File: src/rtl/rom_fetch_unit.sv
// Fetch initiator for the case-ROM: PC, one-entry output register, valid/ready handoff.
// Optional FETCH_WRAP_HALT_EN: stop fetching after the last ROM address until a jump.
module rom_fetch_unit #(
    parameter int unsigned ADDR_WIDTH = 8,
    parameter int unsigned DATA_WIDTH = 16
) (
    input  logic                  clk,
    input  logic                  rst_n,
    input  logic                  enable,
    output logic [ADDR_WIDTH-1:0] rom_address,
    input  logic [DATA_WIDTH-1:0] rom_data,
    input  logic                  jump,
    input  logic [ADDR_WIDTH-1:0] jump_target,
    output logic [DATA_WIDTH-1:0] instr,
    output logic [ADDR_WIDTH-1:0] instr_pc,
    output logic                  instr_valid,
    input  logic                  instr_ready,
    output logic                  halted
);

    logic [ADDR_WIDTH-1:0] pc_q, pc_d;
    logic [ADDR_WIDTH-1:0] instr_pc_q, instr_pc_d;
    logic [DATA_WIDTH-1:0] instr_q, instr_d;
    logic                  valid_q, valid_d;
    logic                  running;
    logic                  load;

`ifdef FETCH_WRAP_HALT_EN
    typedef enum logic {RUN, HALT} state_e;
    state_e state_q, state_d;

    assign running = (state_q == RUN);
`else
    assign running = 1'b1;
`endif

    // The load edge doubles as the handshake edge when ready is high, so no bubble.
    assign load = running && enable && !jump && (!valid_q || instr_ready);

    always_comb begin
        pc_d       = pc_q;
        instr_pc_d = instr_pc_q;
        instr_d    = instr_q;
        valid_d    = valid_q;
        if (jump) begin
            pc_d    = jump_target;
            valid_d = 1'b0;
        end else if (load) begin
            instr_d    = rom_data;
            instr_pc_d = pc_q;
            valid_d    = 1'b1;
            pc_d       = pc_q + 1'b1;
        end else if (valid_q && instr_ready) begin
            valid_d = 1'b0;
        end
    end

`ifdef FETCH_WRAP_HALT_EN
    always_comb begin
        state_d = state_q;
        if (jump) begin
            state_d = RUN;
        end else if (load && (pc_q == '1)) begin
            state_d = HALT;
        end
    end
`endif

    always_ff @(posedge clk or negedge rst_n) begin
        if (!rst_n) begin
            pc_q       <= '0;
            instr_pc_q <= '0;
            instr_q    <= '0;
            valid_q    <= 1'b0;
`ifdef FETCH_WRAP_HALT_EN
            state_q    <= RUN;
`endif
        end else begin
            pc_q       <= pc_d;
            instr_pc_q <= instr_pc_d;
            instr_q    <= instr_d;
            valid_q    <= valid_d;
`ifdef FETCH_WRAP_HALT_EN
            state_q    <= state_d;
`endif
        end
    end

    assign rom_address = pc_q;
    assign instr       = instr_q;
    assign instr_pc    = instr_pc_q;
    assign instr_valid = valid_q;
`ifdef FETCH_WRAP_HALT_EN
    assign halted      = (state_q == HALT);
`else
    assign halted      = 1'b0;
`endif

endmodule

File: config.mk
export PLATFORM = ihp-sg13g2
export DESIGN_NAME = rom_fetch_unit
export DESIGN_NICKNAME = d
export VERILOG_FILES = /design/src/rtl/rom_fetch_unit.sv
export SDC_FILE = /design/constraint.sdc
export NUM_CORES = 1
export LEC_CHECK = 0
export BUFFER_PORTS_ARGS = -buffer_cell sg13g2_buf_2
export CAP_MARGIN = 20
export CORE_ASPECT_RATIO = 1.1
export CORE_UTILIZATION = 54
export CTS_BUF_LIST = sg13g2_buf_2
export DETAILED_ROUTE_END_ITERATION = 16
export PLACE_DENSITY_LB_ADDON = 0.08
export SETUP_SLACK_MARGIN = 0.3
export SYNTH_ARGS = -nofsm -noshare
export SYNTH_HDL_FRONTEND = slang
export SYNTH_SLANG_ARGS = --single-unit
File: constraint.sdc
create_clock -name clk -period 1.4 [get_ports clk]
set_input_delay 0.21 -clock clk [delete_from_list [all_inputs] [get_ports clk]]
set_output_delay 0.21 -clock clk [all_outputs]
set_load 0.02 [all_outputs]
# After elaboration in Yosys (flattened, before gate mapping)
# Index checks and enable logic that the tools add are counted.
# word_totals
register_bits	33
in_bits	29
out_inout_bits	34
wordCells	20
# classes
n_addsub	1
muxes	5
bitwise	1
reduce_logical	9
# ops
op	n
two-way mux 8 bit	2
adder 8 x 1 -> 8 bit, second input constant	1
logical AND 1 bit	3
two-way mux 1 bit	3
nonzero test 3 bit	1
zero test 1 bit	2
AND reduction 2 bit	1
nonzero test 2 bit	1
logical OR 1 bit	1
inverter 1 bit	1

# Depth between registers and ports, before layout
# Gate-level depths: netlist of run 1.
# logic_depth
word_depth	5
ltp_mapped	5

# Worst setup path before layout of run 1
# Ideal clock, no wire load.
# synth_path
kind	input port to flip-flop
from	input instr_ready
to	register instr_pc_q[0], in the netlist instr_pc[0]
setup_ns	0.123
arrival_ns	0.833
required_time_ns	1.277
setup_slack_ns	0.445
path_stages	5
path_cell_list	nand2b_2 -> nand2_2 -> nor2_2 -> buf_8 -> mux2_1
# synth_via
elab_chain_len	3
# synth_lines
element	line_no	rtl
from (decl)	17	input logic instr_ready,
logical OR 1 bit	38	assign load = running && enable && !jump && (!valid_q || instr_ready);
logical AND 1 bit	38	
AND reduction 2 bit (no line)	-	
to (signal assigned)	80	instr_pc_q <= instr_pc_d;
to (decl)	22	logic [ADDR_WIDTH-1:0] instr_pc_q, instr_pc_d;
# No other way between the ends.
# A chain may end at the register's enable or synchronous reset.

# Worst setup path in the final report of run 1
# layout_path
from	register pc_q[2], in the netlist rom_address[2]
to	register pc_q[6], in the netlist rom_address[6]
# layout_via
elab_chain_len	3
# layout_lines
element	line_no	rtl
from (decl)	21	logic [ADDR_WIDTH-1:0] pc_q, pc_d;
from (signal assigned)	79	pc_q <= pc_d;
adder 8 x 1 -> 8 bit	52	pc_d = pc_q + 1'b1;
two-way mux 8 bit	48	end else if (load) begin
two-way mux 8 bit	45	if (jump) begin
# No other way between the ends. The select of a mux whose other input is x is not followed.

==> flow_metrics.env, run 1 <==
export IMPL_combPwrFrac_pct=17.3
export IMPL_yosysSeqAreaShare_pct=63.0
export IMPL_io_buffers=61
export IMPL_syn_inst=104
export IMPL_yosys_area_share_simple_pct=8.27
export IMPL_slew_viol_final=0
export IMPL_worstMarginPinSlew_ns=0.218
export IMPL_via_per_inst=5.34
export IMPL_postCtsSetupBuffers=0
export IMPL_rows=18
export IMPL_muxShareOfSynthArea_pct=17.2
export IMPL_hold_path_class="in2reg"
export IMPL_layout_drive_gt1_share_pct=42.8
export IMPL_syn_num_nets=133
export IMPL_cts_resized=0
export IMPL_drt_iter0_markers=66
export IMPL_outcome="complete, no violations"
export IMPL_ctsRootBufferMaster="buf_2"
export IMPL_arrival_ns=1.10
export IMPL_numCtsBuffers=9
export IMPL_fin_crit_sh_pct=70.1
export IMPL_wl_metal4_um=54
export IMPL_grt_overflow=0
export IMPL_vias=998
export IMPL_path_clk_slew_ns=0.06
export IMPL_ir_worst_vdd_mv=4.65
export IMPL_p_clk_share_pct=15.9
export IMPL_fin_crit_ns=0.981
export IMPL_core_mm2=0.00444
export IMPL_grt_pass1_wl_um=7370
export IMPL_syn_area_mm2=0.00257
export IMPL_maxCapViolCount=0
export IMPL_drc=0
export IMPL_ant_nets=0
export IMPL_clk_latency_ns=0.24
export IMPL_fillCellCount=183
export IMPL_die_w_um=101
export IMPL_multi_input_area_um2=853
export IMPL_cts_max_level=3
export IMPL_wl_per_cell_um=26.6
export IMPL_first_global_vias=1099
export IMPL_cts_sinks=33
export IMPL_cts_hold_buf=0
export IMPL_drt_metal2_wl_um=2810
export IMPL_fp_dieArea_mm2=0.0108
export IMPL_p_sw_uw=475
export IMPL_powerDensity_mw_per_mm2=690
export IMPL_nets=211
export IMPL_tritoncts="done"
export IMPL_cts_max_path_buffers=2
export IMPL_start_kind="flop"
export IMPL_ys_ff_latch=33
export IMPL_post_route_util_pct=73.8
export IMPL_max_freq_mhz=1020
export IMPL_die_y_um=107
export IMPL_fin_tns_setup_ns=0
export IMPL_ff_latch_area_mm2=0.00162
export IMPL_synth_top_area_cell="dfrbpq_1"
export IMPL_hold_ws_ns=0.0976
export IMPL_hold_viol=0
export IMPL_drv_fanout=0
export IMPL_grt_max_degree=9
export IMPL_ys_warn_count=1
export IMPL_taps=0
export IMPL_placedCellCount=171
export IMPL_synth_top_area_share_pct=63.0
export IMPL_synth_xor_area_share_pct=4.52
export IMPL_syn_to_final_growth_pct=27.6
export IMPL_ios=63
export IMPL_wl_um=4980
export IMPL_yosys_cell_types_count=21
export IMPL_synth_top_flop_cell="dfrbpq_1"
export IMPL_synth_most_common_cell="dfrbpq_1"
export IMPL_start_util_pct=57.8
export IMPL_finalSetupViolations=0
export IMPL_clock_skew_ns=0.00664
export IMPL_n_antenna_cell=0
export IMPL_p_int_uw=1790
export IMPL_synth_comb_area_leader="multiplexers"
export IMPL_wl_metal3_um=2120
export IMPL_path_class="reg2reg"
export IMPL_crit_fanout=5
export IMPL_drtPass1Iterations=4
export IMPL_p_leak_uw=0.0962
export IMPL_rsz0062_at_grt="no"
export IMPL_seqPwrFrac_pct=66.8
export IMPL_syn_avg_cell_area_um2=24.7
export IMPL_synth_compound_gate_area_share_pct=3.18
export IMPL_total_power_uw=2260
export IMPL_grt_antenna_before_repair=0
export IMPL_ys_top_cells_by_area="dfrbpq_1 (63%), mux2_1 (14%), xor2_1 (4.5%), mux2_2 (3.1%), o21ai_1 (2.8%)"
export IMPL_required_ns=1.52
export IMPL_dp_hpwl_um=3970
export IMPL_gp_congestion=0.514
export IMPL_relSlewSlack_pct=91.3
export IMPL_final_cells=187
export IMPL_p_sw_share_pct=21.0
export IMPL_netlist_top_cells_count="dfrbpq_1 (33), mux2_1 (20), nand2_1 (8), o21ai_1 (8), xor2_1 (8)"
export IMPL_grt_usage_pct=6.85
export IMPL_end_kind="flop"
## metal layers
metal	GRT usage [%]	up-vias	part of all wire, %
Metal2	18.1	442	56
Metal5	0	-	0
Metal4	0	0	1.1
Metal3	10.2	10	43
Metal1	-	546	-
## critical path, cell delays in order (launching register included)
cell and delay [ns]:
dfrbpq_1 0.25, and4_1 0.22, nand4_1 0.16, xor2_1 0.14, o21ai_1 0.09
## cells by family after synthesis
| family | after synthesis |
|---|---|
| DFF | 33 |
| xor gates and xnor gates | 8 |
| and+or+nand+nor | 22 |
| buffers and inverters | 7 |
| AOI/OAI and AO/OA | 9 |
| muxes | 24 |
| other | 1 |
## cell type report
cell class                 count  area share, %
tie                            1          0.221
clock inverter                 7           1.16
multi-input combinational     63           26.0
clock buffer                   9           2.49
sequential                    33           49.4
inverter                       1          0.166
timing repair buffer          73           20.5
## flip-flops by register name (all words and copies together) (netlist names)
| signal | cells |
|---|---|
| instr_valid | 1 |
| instr | 16 |
| instr_pc | 8 |
| rom_address | 8 |
## placed cells by master (no fill, tap or decap), types with 4 or more instances in the layout
cell / Yosys / routed
buf_2: 1 / 70
dfrbpq_1: 33 / 32
mux2_1: 20 / 20
buf_1: 2 / 10
xor2_1: 8 / 8
nand2_1: 8 / 8
o21ai_1: 8 / 8
inv_1: 1 / 8
nand4_1: 5 / 5
mux2_2: 4 / 4
## per-stage QoR
stage / worst slack [ns] / area (µm²)
final: 0.419 / 3280
after global routing: 0.326 / 3280
after CTS: 0.386 / 3270
after detailed placement: 0.343 / 3160
after global placement: 0.360 / 3160
after floorplan: 0.445 / 2570
## path summary, 6_finish.rpt
kind | start | endpoint | cells after the start | slack (ns)
max | rom_address[2] | rom_address[6] | 4 | 0.42
max reg2reg | rom_address[2] | rom_address[6] | 4 | 0.42
min in group asynchronous | rst_n | instr[9] | 1 | 0.21
max in group asynchronous | rst_n | instr[2] | 2 | 0.90
min | jump | instr_valid | 2 | 0.1
min reg2reg | instr[2] | instr[2] | 1 | 0.32
## power groups by stage
| stage | sequential [µW] | clock [µW] | combinational (µW) |
|---|---|---|---|
| 2_1_floorplan | 1600 | 0 | 132 |
| 3_3_place_gp | 1520 | 0 | 391 |
| 3_5_place_dp | 1530 | 0 | 398 |
| 4_1_cts | 1510 | 369 | 400 |
| 5_1_grt | 1520 | 402 | 419 |
| 6_report | 1510 | 359 | 392 |
(Power assumes the default switching activity.)
==> run 2, diff against run 1 <==
- ABC_AREA: default -> 1
- CORE_UTILIZATION: 54 -> 45
- clock period: 1.4 -> 0.8 ns (I/O delays scaled with it)
==> flow_metrics.env, run 2 <==
export IMPL_fillCellCount=197
export IMPL_wl_per_cell_um=25.7
export IMPL_slew_viol_final=0
export IMPL_die_y_um=115
export IMPL_p_int_uw=3630
export IMPL_synth_top_flop_cell="dfrbpq_1"
export IMPL_metal4_usage_pct=0
export IMPL_wl_um=6750
export IMPL_relSlewSlack_pct=94.5
export IMPL_fin_crit_ns=0.844
export IMPL_rr_endpoint="rom_address[6]"
export IMPL_taps=0
export IMPL_first_global_vias=1407
export IMPL_ys_top_cells_by_area="dfrbpq_1 (61%), mux2_1 (12%), nand2_1 (6.1%), nand3_1 (3.1%), o21ai_1 (2.8%)"
export IMPL_grt_overflow=0
export IMPL_end_kind="flop"
export IMPL_grt_max_degree=9
export IMPL_netlist_top_cells_count="dfrbpq_1 (33), nand2_1 (22), mux2_1 (17), inv_1 (11), nand3_1 (9)"
export IMPL_die_w_um=108
export IMPL_via_per_inst=5.00
export IMPL_hold_path_class="in2reg"
export IMPL_powerDensity_mw_per_mm2=1050
export IMPL_syn_to_final_growth_pct=68.5
export IMPL_ys_warn_count=1
export IMPL_r2r_slack_ns=-0.04
export IMPL_numCtsBuffers=9
export IMPL_seqPwrFrac_pct=58.6
export IMPL_rsz0062_at_grt="yes"
export IMPL_crit_fanout=4
export IMPL_grt_pass1_wl_um=9730
export IMPL_gp_congestion=0.556
export IMPL_grt_usage_pct=7.62
export IMPL_synth_top_area_share_pct=61.5
export IMPL_p_clk_share_pct=13.7
export IMPL_synth_top_area_cell="dfrbpq_1"
export IMPL_total_power_uw=4640
export IMPL_worstMarginPinSlew_ns=0.138
export IMPL_vias=1315
export IMPL_n_antenna_cell=0
export IMPL_clock_skew_ns=0.00737
export IMPL_hold_viol=0
export IMPL_drc=0
export IMPL_p_sw_uw=1010
export IMPL_cts_max_level=3
export IMPL_layout_drive_gt1_share_pct=52.9
export IMPL_crit_end="rom_address[6]"
export IMPL_path_class="reg2reg"
export IMPL_ios=63
export IMPL_ant_nets=0
export IMPL_worstSetupStartpoint="rom_address[2]"
export IMPL_syn_inst=128
export IMPL_outcome="finished, violations left"
export IMPL_ys_ff_latch=33
export IMPL_path_clk_slew_ns=0.06
export IMPL_max_freq_mhz=1180
export IMPL_cts_hold_buf=0
export IMPL_yosys_cell_types_count=22
export IMPL_io_buffers=61
export IMPL_synth_most_common_cell="dfrbpq_1"
export IMPL_finalSetupViolations=26
export IMPL_clk_latency_ns=0.25
export IMPL_cts_max_path_buffers=2
export IMPL_p_sw_share_pct=21.8
export IMPL_busiest_layer="Metal2"
export IMPL_ctsRootBufferMaster="buf_2"
export IMPL_r2r_cells=6
export IMPL_fin_crit_sh_pct=106
export IMPL_crit_reg2reg_launch="rom_address[2]"
export IMPL_drtPass1Iterations=4
export IMPL_fin_ws_ns=-0.0443
export IMPL_grt_antenna_before_repair=0
export IMPL_core_mm2=0.00548
export IMPL_pre_cts_ws_ns=-0.0381
export IMPL_fp_dieArea_mm2=0.0124
export IMPL_start_util_pct=48.0
export IMPL_yosysSeqAreaShare_pct=61.5
export IMPL_maxCapViolCount=0
export IMPL_drt_iter0_markers=64
export IMPL_grtUsagemetal2_pct=20.5
export IMPL_use_metal3_pct=11.2
export IMPL_largest_reg_flops=16
export IMPL_p_leak_uw=0.117
export IMPL_ir_worst_vdd_mv=17.0
export IMPL_cts_sinks=33
export IMPL_dp_hpwl_um=4310
export IMPL_drv_fanout=0
export IMPL_nets=287
export IMPL_syn_num_nets=157
export IMPL_final_cell_mix="buf_2 (46), buf_1 (46), buf_8 (37), dfrbpq_2 (33), mux2_1 (17)"
export IMPL_violations="negative setup slack"
export IMPL_rows=20
export IMPL_combPwrFrac_pct=27.7
export IMPL_syn_area_mm2=0.00263
export IMPL_start_kind="flop"
export IMPL_syn_avg_cell_area_um2=20.5
export IMPL_arrival_ns=0.97
export IMPL_tritoncts="done"
export IMPL_required_ns=0.93
-- run 2: what timing repair did --
item                                    in CTS  in global routing
setup buffers                               32                 10
endpoints found under the setup margin      66                 66
pin swaps                                    4                  1
resized for setup                           69                 17
-- run 2: area by class of cell --
class | count | area [µm²] | area share (%)
clock buffer | 9 | 81.6 | 1.84
inverter | 13 | 81.6 | 1.84
sequential | 33 | 1680 | 37.8
multi-input combinational | 75 | 869 | 19.6
timing repair buffer | 125 | 1680 | 37.8
tie | 1 | 7.26 | 0.164
clock inverter | 7 | 38.1 | 0.860
-- run 2: through the flow --
stage	setup TNS [ns]	cell area, µm²	std cells	hold WS, ns	utilization [%]
after global placement	-0.0747	3330	205	0.276	60.8
after floorplan	0	2650	128	0.217	-
final	-0.487	4430	263	0.0412	80.9
after global routing	-2.11	4430	263	0.0128	80.9
after CTS	-0.469	4230	253	0.0280	77.3
after detailed placement	-0.376	3330	205	0.280	60.8
-- run 2: worst max-delay path: stages (launching register included) --
cell and delay [ns]:
dfrbpq_2 0.22, inv_2 0.04, nor3_2 0.13, nand3_1 0.15, nand2_1 0.06, nand3_1 0.08, nand2_1 0.05
-- run 2: metal layers --
metal	routed length, µm	up-vias
Metal4	67	0
Metal1	-	718
Metal2	3980	581
Metal3	2700	16
Metal5	0	-
-- run 2: kinds of logic (layout without fill, tap and decap cells) --
logic type	Yosys count	after routing	share of synthesized area, %
DFF	33	33	61.5
other	1	1	0.276
buffers and inverters	19	154	6.90
AOI/OAI and AO/OA	17	17	6.34
muxes	17	17	11.7
and+or+nand+nor	40	40	12.7
xor gates and xnor gates	1	1	0.552
-- run 2: how the worst min path moves through the flow --
| stage | startpoint | endpoint | slack (ns) | cells past startpoint |
|---|---|---|---|---|
| after floorplan | rst_n | instr[0] | 0.22 | 0 |
| after global placement | instr_pc[3] | instr_pc[3] | 0.28 | 2 |
| after detailed placement | instr_pc[5] | instr_pc[5] | 0.28 | 2 |
| after CTS | jump_target[0] | rom_address[0] | 0.03 | 3 |
| after global routing | jump_target[0] | rom_address[0] | 0.01 | 3 |
| final | jump_target[0] | rom_address[0] | 0.04 | 3 |
-- run 2: power groups by stage --
stage / sequential (µW) / clock [µW] / combinational [µW]
floorplan: 2780 / 0 / 227
global placement: 2640 / 0 / 701
detailed placement: 2650 / 0 / 714
CTS: 2710 / 652 / 1180
global route: 2730 / 724 / 1370
finish: 2720 / 636 / 1290
==> run 3, diff against run 2 <==
- ABC_CLOCK_PERIOD_IN_PS: default -> 1100
- CORE_UTILIZATION: 45 -> 54
- HOLD_SLACK_MARGIN: default -> 0.05
- clock period: 0.8 -> 1.1 ns (I/O delays scaled with it)
==> flow_metrics.env, run 3 (synthesis gave the netlist of run 2 again) <==
export IMPL_p_leak_uw=0.0845
export IMPL_grt_max_degree=9
export IMPL_drv_fanout=0
export IMPL_r2r_slack_ns=0.17
export IMPL_cts_max_level=3
export IMPL_wl_um=6090
export IMPL_relSlewSlack_pct=90.8
export IMPL_crit_fanout=3
export IMPL_rr_endpoint="rom_address[4]"
export IMPL_required_ns=1.22
export IMPL_crit_reg2reg_launch="rom_address[0]"
export IMPL_fp_dieArea_mm2=0.0110
export IMPL_finalSetupViolations=0
export IMPL_cts_sinks=33
export IMPL_fin_tns_setup_ns=0
export IMPL_final_cells=227
export IMPL_maxCapViolCount=0
export IMPL_ctsRootBufferMaster="buf_2"
export IMPL_wl_metal3_um=2590
export IMPL_start_kind="flop"
export IMPL_hold_ws_ns=0.0981
export IMPL_crit_end="rom_address[4]"
export IMPL_via_per_inst=5.53
export IMPL_clk_latency_ns=0.24
export IMPL_ir_worst_vdd_mv=5.88
export IMPL_powerDensity_mw_per_mm2=794
export IMPL_io_buffers=61
export IMPL_drc=0
export IMPL_wl_per_cell_um=26.8
export IMPL_final_common_cell="buf_2"
export IMPL_core_mm2=0.00451
export IMPL_ant_nets=0
export IMPL_path_depth=7
export IMPL_start_util_pct=58.3
export IMPL_worstSetupStartpoint="rom_address[0]"
export IMPL_outcome="complete, no violations"
export IMPL_grt_overflow=0
export IMPL_dp_hpwl_um=4240
export IMPL_drtPass1Iterations=4
export IMPL_layout_drive_gt1_share_pct=47.1
export IMPL_fin_crit_sh_pct=84.8
export IMPL_rows=18
export IMPL_crit_family="simple AND/OR/NAND/NOR gates"
export IMPL_placedCellCount=194
export IMPL_first_global_vias=1283
export IMPL_grt_antenna_before_repair=0
export IMPL_numCtsBuffers=9
export IMPL_grt_pass1_wl_um=8420
export IMPL_grt_usage_pct=7.13
export IMPL_fin_crit_ns=0.933
export IMPL_die_y_um=108
export IMPL_n_antenna_cell=0
export IMPL_hold_viol=0
export IMPL_nets=251
export IMPL_gp_congestion=0.543
export IMPL_max_freq_mhz=1070
export IMPL_r2r_cells=7
export IMPL_pre_cts_ws_ns=0.00543
export IMPL_end_kind="flop"
export IMPL_drt_metal2_wl_um=3370
export IMPL_vias=1255
export IMPL_die_w_um=102
export IMPL_worstMarginPinSlew_ns=0.231
export IMPL_ios=63
export IMPL_slew_viol_final=0
export IMPL_post_route_util_pct=83.3
export IMPL_slowest_stage="dfrbpq_2"
export IMPL_final_cell_mix="buf_2 (71), dfrbpq_1 (24), nand2_1 (19), mux2_1 (17), inv_1 (16)"
export IMPL_rsz0062_at_grt="yes"
export IMPL_wl_metal4_um=124
export IMPL_cpPeakStageDelay_ns=0.21
export IMPL_cp_num_buf_inv=2
export IMPL_hold_path_class="in2reg"
export IMPL_clock_skew_ns=0.00938
export IMPL_largest_reg_flops=16
export IMPL_hp_start="jump_target[0]"
export IMPL_syn_to_final_growth_pct=42.8
export IMPL_path_clk_slew_ns=0.06
export IMPL_drt_iter0_markers=111
export IMPL_fin_ws_ns=0.167
export IMPL_arrival_ns=1.05
export IMPL_crit_chain="nand2_2, nor3_2, buf_2, buf_1, nand2b_1, nand3_1, nand2_1"
export IMPL_taps=0
export IMPL_cts_max_path_buffers=2
export IMPL_tritoncts="done"
export IMPL_path_class="reg2reg"
[run 3: stage by stage]
step	power (µW)	instance area, µm²
floorplan	2190	2640
global placement	2400	3170
detailed placement	2420	3170
CTS	2890	3430
global route	3090	3750
finish	2980	3750
[run 3: cell type report]
class / instances / area [µm²]
timing repair buffer: 89 / 1050
clock buffer: 9 / 81.6
fill: 154 / 753
tie: 1 / 7.26
multi-input combinational: 75 / 849
inverter: 13 / 92.5
clock inverter: 7 / 38.1
sequential: 33 / 1630
[run 3: routing by layer]
metal | part of all wire (%) | track usage, % | vias up
Metal1 | - | - | 647
Metal2 | 55 | 17.9 | 585
Metal3 | 43 | 11.2 | 23
Metal4 | 2.0 | 0.304 | 0
Metal5 | 0 | 0 | -
[run 3: worst min path at each step]
stage | endpoint | slack [ns] | cells past startpoint
2_1_floorplan | instr[0] | 0.26 | 0
3_3_place_gp | instr_pc[1] | 0.28 | 2
3_5_place_dp | instr_pc[1] | 0.28 | 2
4_1_cts | instr_valid | 0.06 | 2
5_1_grt | rom_address[0] | 0.08 | 3
6_report | rom_address[0] | 0.1 | 3
[run 3: repair_timing]
action | 4_1_cts | 5_1_grt
hold endpoints to repair | 0 | 1
cloned | 0 | 0
setup buffers | 10 | 6
hold buffers | 0 | 1
pin swaps | 5 | 5
resized for setup | 12 | 30
endpoints found under the setup margin | 33 | 38
[run 3: worst register-to-register path, stage delays in order, from the launching register on]
cell and delay [ns]:
dfrbpq_2 0.21, nand2_2 0.06, nor3_2 0.14, buf_2 0.12
buf_1 0.07, nand2b_1 0.07, nand3_1 0.10, nand2_1 0.05
[run 3: power breakdown]
group          internal, µW  total, µW  switching [µW]
clock network           180        466             286
registers              1840       1910            71.0
logic                   307        609             302
